[config.mk]
export PLATFORM = asap7
export DESIGN_NAME = stream_mux_arbiter
export DESIGN_NICKNAME = d
export VERILOG_FILES = /design/src/rtl/stream_mux_arbiter.sv
export SDC_FILE = /design/constraint.sdc
export NUM_CORES = 1
export LEC_CHECK = 0
export BUFFER_PORTS_ARGS = -buffer_cell BUFx2_ASAP7_75t_R
export CAP_MARGIN = 5
export CORE_ASPECT_RATIO = 0.6
export CORE_MARGIN = 2
export CORE_UTILIZATION = 30
export CORNER = TC
export CTS_BUF_LIST = BUFx8_ASAP7_75t_R
export DETAILED_ROUTE_END_ITERATION = 7
export PLACE_DENSITY = 0.66
export RECOVER_POWER = 50
export SYNTH_ARGS = -nofsm -noshare
export SYNTH_HDL_FRONTEND = slang
export SYNTH_SLANG_ARGS = --single-unit
[constraint.sdc]
# times in ps, capacitances in fF
create_clock -name i_clk -period 680 [get_ports i_clk]
set_input_delay 68 -clock i_clk [delete_from_list [all_inputs] [get_ports i_clk]]
set_output_delay 68 -clock i_clk [all_outputs]
set_load 0.5 [all_outputs]
[src/rtl/stream_mux_arbiter.sv]
// Two-to-one packet multiplexer with a registered output slot; the grant is held until the packet's LAST beat is accepted.
// Optional feature: define STREAM_MUX_RR_EN for a round-robin tie-break in S_IDLE (fixed priority to A otherwise).
// state    | meaning
// S_IDLE   | no packet in progress, arbitrate between A and B
// S_LOCK_A | mid-packet from A, only A may be accepted
// S_LOCK_B | mid-packet from B, only B may be accepted
`timescale 1ns/1ps
module stream_mux_arbiter #(
    parameter int WIDTH = 8
) (
    input  logic             i_clk,
    input  logic             i_rst,
    input  logic [WIDTH-1:0] i_a_data,
    input  logic             i_a_last,
    input  logic             i_a_valid,
    output logic             o_a_ready,
    input  logic [WIDTH-1:0] i_b_data,
    input  logic             i_b_last,
    input  logic             i_b_valid,
    output logic             o_b_ready,
    output logic [WIDTH-1:0] o_out_data,
    output logic             o_out_last,
    output logic             o_out_sel,
    output logic             o_out_valid,
    input  logic             i_out_ready
);

    typedef enum logic [1:0] {S_IDLE, S_LOCK_A, S_LOCK_B} state_t;

    state_t           r_state;
    state_t           w_state_nxt;
    logic [WIDTH-1:0] r_out_data;
    logic             r_out_last;
    logic             r_out_sel;
    logic             r_out_valid;
    logic             w_ld_ok;
    logic             w_gnt_a;
    logic             w_gnt_b;
    logic             w_acc_a;
    logic             w_acc_b;
    logic             w_tie_b;

    assign w_ld_ok = ~r_out_valid | i_out_ready;
    assign w_acc_a = o_a_ready & i_a_valid;
    assign w_acc_b = o_b_ready & i_b_valid;

`ifdef STREAM_MUX_RR_EN
    // Source of the most recent first beat; the other source wins the next tie.
    logic r_last_gnt;

    always_ff @(posedge i_clk) begin
        if (i_rst) begin
            r_last_gnt <= 1'b1;
        end else if ((r_state == S_IDLE) && (w_acc_a || w_acc_b)) begin
            r_last_gnt <= w_acc_b;
        end
    end

    assign w_tie_b = ~r_last_gnt;
`else
    assign w_tie_b = 1'b0;
`endif

    always_ff @(posedge i_clk) begin
        if (i_rst) begin
            r_state <= S_IDLE;
        end else begin
            r_state <= w_state_nxt;
        end
    end

    always_comb begin
        w_state_nxt = r_state;
        case (r_state)
            S_IDLE: begin
                if (w_acc_a && !i_a_last) begin
                    w_state_nxt = S_LOCK_A;
                end else if (w_acc_b && !i_b_last) begin
                    w_state_nxt = S_LOCK_B;
                end
            end
            S_LOCK_A: if (w_acc_a && i_a_last) w_state_nxt = S_IDLE;
            S_LOCK_B: if (w_acc_b && i_b_last) w_state_nxt = S_IDLE;
            default:  w_state_nxt = S_IDLE;
        endcase
    end

    // A locked source keeps the grant even while its VALID is low (bubbles).
    always_comb begin
        w_gnt_a = 1'b0;
        w_gnt_b = 1'b0;
        case (r_state)
            S_IDLE: begin
                if (i_a_valid && i_b_valid) begin
                    w_gnt_a = ~w_tie_b;
                    w_gnt_b = w_tie_b;
                end else begin
                    w_gnt_a = i_a_valid;
                    w_gnt_b = i_b_valid;
                end
            end
            S_LOCK_A: w_gnt_a = 1'b1;
            S_LOCK_B: w_gnt_b = 1'b1;
            default: begin
                w_gnt_a = 1'b0;
                w_gnt_b = 1'b0;
            end
        endcase
    end

    assign o_a_ready = w_gnt_a & w_ld_ok & ~i_rst;
    assign o_b_ready = w_gnt_b & w_ld_ok & ~i_rst;

    always_ff @(posedge i_clk) begin
        if (i_rst) begin
            r_out_data  <= '0;
            r_out_last  <= 1'b0;
            r_out_sel   <= 1'b0;
            r_out_valid <= 1'b0;
        end else if (w_acc_a) begin
            r_out_data  <= i_a_data;
            r_out_last  <= i_a_last;
            r_out_sel   <= 1'b0;
            r_out_valid <= 1'b1;
        end else if (w_acc_b) begin
            r_out_data  <= i_b_data;
            r_out_last  <= i_b_last;
            r_out_sel   <= 1'b1;
            r_out_valid <= 1'b1;
        end else if (i_out_ready) begin
            r_out_valid <= 1'b0;
        end
    end

    assign o_out_data  = r_out_data;
    assign o_out_last  = r_out_last;
    assign o_out_sel   = r_out_sel;
    assign o_out_valid = r_out_valid;

endmodule

==> run metrics, run 1 <==
outcome finished clean; critical path peak fanout 14; unrepaired setup endpoints after global routing no; row count 16; Post-synth ARST share 0%; Iteration-0 DRC Markers 37; Root Buffer BUFx8; fraction of layout cells with a size suffix above 1 46.3%; Total GRT Usage 3.44%; clock slew at reported path FFs 13 ps; Setup Skew 1.10 ps; cts hold-fix bufs 0; Fin. Hold Viols 0; Antenna Cells 0; sequential share of the synthesized area 34.4%; first-pass GRT wire length 442 µm; Layout fillers 171; largest net degree at the start of global routing 19; post-CTS sizing 0; Synth area leaders DFFHQNx1 (34%), AOI221x1 (13%), OA21x2 (10%), INVx1 (8.3%), NAND2x1 (6.3%); Power per Cell Area 4400 mW/mm²; Setup TNS 0 ps; Avg Synthesized Cell Area 0.130 µm²; DRT antenna net count 0; Fin Hold WS 55.3 ps; critical hold path startpoint i_a_data[4]; routed vias/inst 5.90; Yosys top cell by area DFFHQNx1; CP endpoint kind output port; Area Growth Syn to Fin 32.4%; Worst-Skew Late Latency 44 ps; vias in the first global route 851; Cell Chain, Critical Path BUFx2 -> INVx3 -> AND2x2 -> OA211x2 -> BUFx2; DRT Wirelength 287 µm; top cell type's share of synthesized area 34.4%; Core Box Area 33.4 µm²; Arrival @ worst endpoint 219 ps; Crit Path Class in2out; gr ovfl total 0; Max VDD drop 900 µV; max cap viols 0; PortBufs 35; max-slew violations 0; I/O pins 36; DR vias 903; Die Wd 11.8 µm; multi-input logic area 5.76 µm²; Synth Instances 85; Nets 145; Reg2Reg Launch Point o_out_valid; register area 3.79 µm²; WL/cell 1.88 µm; Finish-stage setup viols 0; max incr delay on CP 41 ps; Slew HR 52.3%; Initial DRT Pass Iterations 2; final period utilization 42.3%; die area 103 µm²; Hold Crit Class in2reg; static leakage 0.0115 µW; R2R Setup Slk 409 ps; routability cong. 0.532; clk sink count 13; synthesized area 11.0 µm²; CTS tree done; DPL Wire Length 232 µm; Initial Util 33.0%; Critical Path Slowest Stage Cell BUFx2; Main synth FF type DFFHQNx1; Setup crit start i_rst; syn_nets 108; # H-tree levels 1; post-synthesis register bit count 13; Post-CTS Setup Inserts 0; CTS buffer count 3; Tmin final 287 ps; CTS Buffer Depth 2; CP startpoint kind input port; Remaining DRCs 0; FMAX 3.48 GHz; CP dominant cell by count BUFx2; Die H 8.70 µm; Worst Tran Pin Value 153 ps; Yosys cell types 24; yosys warns 1; Worst Path Required 612 ps
## power breakdown
group	total [µW]	internal, µW	switching [µW]
combinational	13.9	7.20	6.64
sequential	26.5	25.2	1.30
clock	23.8	15.2	8.57
total	64.2	47.6	16.5
## placed cells by master, fill, tap and decap left out
cell / instances
BUFx8: 3
AND2x2: 2
BUFx2: 35
OR4x1: 1
INVx3: 1
DFFHQNx1: 13
OR5x1: 2
AO21x1: 1
NOR2x1: 2
OA21x2: 11
NAND3x1: 1
OAI21x1: 1
AOI211x1: 2
AND4x1: 1
AND5x1: 1
INVx1: 22
AOI221x1: 7
AND3x1: 2
AO222x2: 1
AO22x1: 1
NAND2x1: 8
OA211x2: 2
OR2x6: 1
## cell usage after synthesis (2+ instances only)
| cell | number |
|---|---|
| DFFHQNx1 | 13 |
| OA211x2 | 2 |
| AND3x1 | 2 |
| AOI211x1 | 2 |
| AOI221x1 | 7 |
| OR5x1 | 2 |
| NOR2x1 | 2 |
| INVx1 | 21 |
| NAND2x1 | 8 |
| AND2x2 | 2 |
| OA21x2 | 11 |
## final cells by class
| type | count | area share (%) |
|---|---|---|
| multi-input cells | 47 | 39.5 |
| clock buffers | 3 | 3.60 |
| clock inverters | 1 | 0.300 |
| inverters | 22 | 6.79 |
| repair buffers | 35 | 17.5 |
| flip-flops and latches | 13 | 26.0 |
| well taps | 32 | 6.39 |
## worst paths after layout
kind                         to  depth (start not counted)
setup / recovery      o_a_ready                          5
hold / removal    o_out_data[4]                          3
setup reg to reg  o_out_data[5]                          4
hold reg to reg   o_out_data[0]                          1
## critical path: cells and delay by family
family                 cells  cell delay [ps]
buffers and inverters      3               86
AOI/OAI and AO/OA          1               35
and+or+nand+nor            1               28
## layer usage
layer / GRT usage, % / wire [µm] / vias to the layer above
M6: 0 / 0 / 0
M2: 7.64 / 118 / 450
M1: - / - / 365
M5: 1.56 / 18 / 0
M7: 0 / 0 / -
M4: 2.79 / 36 / 26
M3: 5.21 / 114 / 62
## per-stage QoR
stage	instances	util, %	total power [µW]	cell area, µm²	setup slack, ps
after floorplan	85	-	36.2	11.0	458
after global placement	149	42.0	41.0	14.0	361
after detailed placement	149	42.0	41.1	14.0	354
after CTS	153	43.8	64.4	14.6	394
after global routing	153	43.8	66.0	14.6	389
final	153	43.8	64.2	14.6	393
## registers in the layout, indices dropped and copies added (netlist names)
name and count:
o_out_data 8, r_state 2, o_out_valid 1, o_out_sel 1
o_out_last 1
## logic make-up after synthesis
kind of cell           after synthesis  share of synthesized area [%]
AOI/OAI and AO/OA                   26                           33.1
buffers and inverters               25                           13.4
and+or+nand+nor                     21                           19.2
DFF                                 13                           34.4
(Power assumes the default switching activity.)
==> run 2: changes to the inputs <==
--- a/config.mk
+++ b/config.mk
@@ -5,6 +5,7 @@
 export SDC_FILE = /design/constraint.sdc
 export NUM_CORES = 1
 export LEC_CHECK = 0
+export ABC_AREA = 1
 export BUFFER_PORTS_ARGS = -buffer_cell BUFx2_ASAP7_75t_R
 export CAP_MARGIN = 5
 export CORE_ASPECT_RATIO = 0.6
@@ -13,7 +14,7 @@
 export CORNER = TC
 export CTS_BUF_LIST = BUFx8_ASAP7_75t_R
 export DETAILED_ROUTE_END_ITERATION = 7
-export PLACE_DENSITY = 0.66
+export PLACE_DENSITY = 0.65
 export RECOVER_POWER = 50
 export SYNTH_ARGS = -nofsm -noshare
 export SYNTH_HDL_FRONTEND = slang
==> constraint.sdc (replaced) <==
# times in ps, capacitances in fF
create_clock -name i_clk -period 300 [get_ports i_clk]
set_input_delay 30 -clock i_clk [delete_from_list [all_inputs] [get_ports i_clk]]
set_output_delay 30 -clock i_clk [all_outputs]
set_load 0.5 [all_outputs]
==> run 2 against run 1 <==
Final area increased by 9.0%. Area after synthesis increased by 12%. Wire length increased by 9.1%. Via count increased by 4.7%. Sequential share of layout area decreased by 2.1 points. Cell count increased by 11%. Worst hold slack got worse by 42 ps. Clock power increased by 120%. Critical path depth unchanged. Power increased to 2.6 times the previous value. Sequential power increased by 140%. Synthesized cell count increased by 16%. Critical path type is now reg2reg. Largest power group unchanged.
==> run metrics, run 2 <==
FMAX 3.70 GHz; Initial DRT Pass Iterations 3; Switching Share 29.1%; dpl cell area 15.5 µm²; Finish-stage setup viols 0; Core Box Area 37.7 µm²; Avg Synthesized Cell Area 0.125 µm²; R2R Setup Slk 30 ps; CP bufs+invs 1; routability cong. 0.498; PortBufs 35; Min-Delay Path Depth 3; Worst Path Required 331 ps; Post-synth ARST share 0%; DRT Wirelength 313 µm; sequential share of power 38.7%; Nets 160; I/O pins 36; final period utilization 90.1%; Reg2Reg Depth 5; Power per Cell Area 10300 mW/mm²; Area Growth Syn to Fin 28.8%; DRT antenna net count 0; Initial Util 32.8%; max incr delay on CP 61 ps; RR Endpoint o_out_data[5]; Main synth FF type DFFHQNx1; yosys warns 1; Root Buffer BUFx8; CP startpoint kind flop; Cell Count, Final, Fillers Out 170; clock slew at reported path FFs 12 ps; most frequent cells in the layout BUFx2 (35), INVx1 (18), DFFHQNx1 (13), NOR2x1 (12); commonest non-fill, non-tap cell in the layout BUFx2; first-pass GRT wire length 485 µm; switching pwr 47.8 µW; vias in the first global route 931; post-CTS sizing 0; die area 110 µm²; Synth Instances 99; synthesized area 12.3 µm²; fraction of layout cells with a size suffix above 1 38.2%; design area 15.9 µm²; row count 17; cts hold-fix bufs 0; Die Wd 12.3 µm; CTS buffer count 3; unrepaired setup endpoints after global routing no; gr ovfl total 0; routed vias/inst 5.56; DR vias 945; Die H 8.97 µm; Synth area leaders DFFHQNx1 (31%), AOI211x1 (14%), NOR2x1 (8.5%), AO21x1 (7.1%), AND3x1 (5.7%); final total power 164 µW; Critical Path Slowest Stage Cell DFFHQNx1; CTS tree done; Max VDD drop 3120 µV; clock network power share 32.0%; Arrival @ worst endpoint 301 ps; DPL Wire Length 256 µm; Post-CTS Setup Inserts 0; Remaining DRCs 0; syn_nets 122; Combinational Power Share 29.3%; Cell Chain, Critical Path OAI21x1 -> NOR3x1 -> INVx1 -> AOI211x1 -> NOR2x1; Worst-Skew Late Latency 43 ps; top cell type's share of synthesized area 30.7%; sequential share of the synthesized area 30.7%; static leakage 0.0124 µW; post-synthesis register bit count 13; CP endpoint kind flop; pre-CTS setup slack 43.8 ps; Power Internal 116 µW; Hold Crit Class in2reg; clk sink count 13; synth cell count leaders INVx1 (16), DFFHQNx1 (13), NOR2x1 (12); Slew HR 72.1%; Setup TNS 0 ps; critical path peak fanout 9; largest net degree at the start of global routing 20; Setup Skew 1.28 ps; WL/cell 1.84 µm; most common cell in the netlist INVx1; max reg flops 8; Worst Hold End o_out_data[3]; Total GRT Usage 3.50%; # H-tree levels 1; critical hold path startpoint i_b_data[3]; Tmin final 270 ps; Yosys cell types 23; Reg2Reg Launch Point o_out_valid; Worst Tran Pin Value 89.4 ps; Antenna Cells 0; placed cell count 166; Crit Path Class reg2reg; Iteration-0 DRC Markers 17; outcome finished clean; max cap viols 0; Fin. Hold Viols 0; Yosys top cell by area DFFHQNx1; CTS Buffer Depth 2; Final WS setup 29.8 ps; max-slew violations 0; top cell family by delay on the critical path compound AO/OA/AOI/OAI gates
==> run 2: logic make-up (layout without fill, tap and decap cells) <==
group,Yosys count,after routing,share of synthesized area [%]
AOI/OAI and AO/OA,30,30,31.4
buffers and inverters,23,60,11.9
DFF,13,13,30.7
and+or+nand+nor,33,33,26.0
==> run 2: area by class of cell <==
| class | instances | area [µm²] |
|---|---|---|
| Inverter | 20 | 0.962 |
| Clock inverter | 1 | 0.0437 |
| Sequential cell | 13 | 3.79 |
| Fill cell | 202 | 21.8 |
| Clock buffer | 3 | 0.525 |
| Multi-Input combinational cell | 63 | 6.95 |
| Timing Repair Buffer | 36 | 2.64 |
| Tap cell | 34 | 0.991 |
==> run 2: power by group through the flow <==
| stage | combinational [µW] | clock [µW] | sequential, µW |
|---|---|---|---|
| CTS | 49.9 | 53.3 | 63.4 |
| global placement | 48.9 | 0 | 64.8 |
| finish | 48.1 | 52.5 | 63.4 |
| floorplan | 37.3 | 0 | 64.3 |
| detailed placement | 49.6 | 0 | 64.8 |
| global route | 51.2 | 55.5 | 63.7 |
==> run 2: stage by stage <==
stage | hold slack, ps | utilization [%]
floorplan | 40.0 | -
global placement | 59.5 | 41.1
detailed placement | 59.9 | 41.1
CTS | 13.4 | 42.6
global route | 14.7 | 42.2
finish | 13.5 | 42.2
==> run 2: worst max-delay path by stage <==
| stage | start | to | slack [ps] | cells past startpoint |
|---|---|---|---|---|
| final | o_out_valid | o_out_data[5] | 30 | 5 |
| after global routing | o_out_valid | o_out_data[7] | 14 | 5 |
| after CTS | o_out_valid | o_a_ready | 21 | 4 |
| after detailed placement | i_rst | o_out_data[3] | 44 | 7 |
| after global placement | i_rst | o_out_data[2] | 51 | 7 |
| after floorplan | r_state[1] | o_out_data[0] | 66 | 7 |
==> run 2: worst min-delay path, stage by stage <==
cell and delay (ps):
BUFx2 15, AOI211x1 13, NOR2x1 10
==> run 2: routing by layer <==
layer	up-vias	track usage, %	routed length (µm)
M1	399	-	-
M2	477	7.89	138
M3	50	5.64	117
M4	19	2.07	33
M5	0	1.73	23
M6	0	0	0
M7	-	0	0
==> run 3: changes to the inputs <==
--- a/config.mk
+++ b/config.mk
@@ -14,7 +14,7 @@
 export CORNER = TC
 export CTS_BUF_LIST = BUFx8_ASAP7_75t_R
 export DETAILED_ROUTE_END_ITERATION = 7
-export PLACE_DENSITY = 0.65
+export PLACE_DENSITY = 0.67
 export RECOVER_POWER = 50
 export SYNTH_ARGS = -nofsm -noshare
 export SYNTH_HDL_FRONTEND = slang
==> constraint.sdc (replaced) <==
# times in ps, capacitances in fF
create_clock -name i_clk -period 235 [get_ports i_clk]
set_input_delay 23.5 -clock i_clk [delete_from_list [all_inputs] [get_ports i_clk]]
set_output_delay 23.5 -clock i_clk [all_outputs]
set_load 0.5 [all_outputs]
==> run 3 against run 2 <==
Cell count increased by 8.8%. Clock power increased by 30%. Sequential share of layout area is 2.3 points lower. Highest routed layer unchanged.
==> run metrics, run 3 (synthesis gave the netlist of run 2 again) <==
Fin. Hold Viols 0; max-slew violations 0; final period utilization 99.5%; max cap viols 0; Max VDD drop 3690 µV; fraction of layout cells with a size suffix above 1 45.7%; Power Internal 159 µW; commonest non-fill, non-tap cell in the layout BUFx2; # H-tree levels 1; Worst Path Required 212 ps; DRT Wirelength 336 µm; row count 17; sequential share of power 35.8%; Slew HR 84.3%; Final WS setup 1.18 ps; most frequent cells in the layout BUFx2 (35), INVx1 (17), DFFHQNx1 (13), NOR2x1 (12), BUFx3 (11); static leakage 0.0149 µW; vias in the first global route 993; Finish-stage setup viols 0; largest net degree at the start of global routing 11; routability cong. 0.524; FMAX 4.28 GHz; Remaining DRCs 0; clk sink count 13; DRT M2 WL 128 µm; Root Buffer BUFx8; Power per Cell Area 12800 mW/mm²; Switching Share 29.4%; Core Box Area 37.7 µm²; Arrival @ worst endpoint 210 ps; die area 110 µm²; CP startpoint kind flop; Worst-Skew Late Latency 43 ps; Nets 175; design area 17.6 µm²; outcome finished clean; Initial DRT Pass Iterations 3; Initial Util 32.8%; Tmin final 234 ps; clock network power share 30.3%; Area Growth Syn to Fin 42.9%; clock slew at reported path FFs 13 ps; Die H 8.97 µm; CTS Buffer Depth 2; M3 WL post-DR 139 µm; CTS buffer count 3; Setup TNS 0 ps; Max Used Layer M5; first-pass GRT wire length 520 µm; Combinational Power Share 33.9%; Setup Skew 1.41 ps; max reg flops 8; PortBufs 35; cts hold-fix bufs 0; Crit Path Class reg2out; Hold Crit Class in2reg; Worst Tran Pin Value 50.2 ps; Die Wd 12.3 µm; pre-CTS setup slack -0.109 ps; routed vias/inst 5.46; M4 wire length 41 µm; DR vias 1010; final total power 226 µW; switching pwr 66.5 µW; critical path peak fanout 6; I/O pins 36; dpl cell area 16.4 µm²; DRT antenna net count 0; Iteration-0 DRC Markers 17; gr ovfl total 0; CP endpoint kind output port; Total GRT Usage 3.86%; DPL Wire Length 283 µm; Antenna Cells 0; WL/cell 1.82 µm; CTS tree done; unrepaired setup endpoints after global routing yes
[run 3: power groups by stage]
stage	Sequential, µW	Combinational, µW	Clock (µW)
6_report	80.8	76.6	68.5
5_1_grt	81.2	81.2	71.1
4_1_cts	80.9	73.0	68.7
3_5_place_dp	82.7	71.8	0
3_3_place_gp	82.5	70.6	0
2_1_floorplan	82.1	47.6	0
[run 3: final timing paths]
check                                      to  cells past startpoint  slack, ps           from
worst max-delay path                o_a_ready                      5          1    o_out_valid
worst min-delay path            o_out_data[2]                      3          7    i_b_data[2]
worst max register to register  o_out_data[2]                      8          2    o_out_valid
worst min register to register  o_out_data[0]                      2         69  o_out_data[0]
[run 3: worst max-delay path, cell delays in order, from the launching register on]
cell and delay (ps):
DFFHQNx1 56, OAI21x1 20, BUFx3 23, NOR2x1 22, AND2x2 28, BUFx2 18
[run 3: routing by layer]
layer | GRT usage, % | vias up
M6 | 0 | 0
M2 | 7.84 | 489
M1 | - | 428
M5 | 1.96 | 0
M7 | 0 | -
M4 | 2.39 | 23
M3 | 6.84 | 70
[run 3: repair_timing]
| item | CTS | global route |
|---|---|---|
| endpoints found under the setup margin | 1 | 10 |
| pin swaps | 1 | 5 |
| resized for setup | 1 | 5 |
| cloned | 0 | 2 |
| setup buffers | 2 | 3 |
[run 3: metrics by stage]
stage,hold WS (ps),utilization [%],cells
after floorplan,33.5,-,99
after global placement,52.9,43.5,175
after detailed placement,53.3,43.5,175
after CTS,6.75,45.4,180
after global routing,7.87,46.8,185
final,6.67,46.8,185
[run 3: cell type report]
| cell class | count | area [µm²] |
|---|---|---|
| multi-input cells | 63 | 7.09 |
| inverters | 20 | 0.991 |
| repair buffers | 51 | 4.21 |
| well taps | 34 | 0.991 |
| clock buffers | 3 | 0.525 |
| fillers | 198 | 20.0 |
| flip-flops and latches | 13 | 3.79 |
| clock inverters | 1 | 0.0437 |
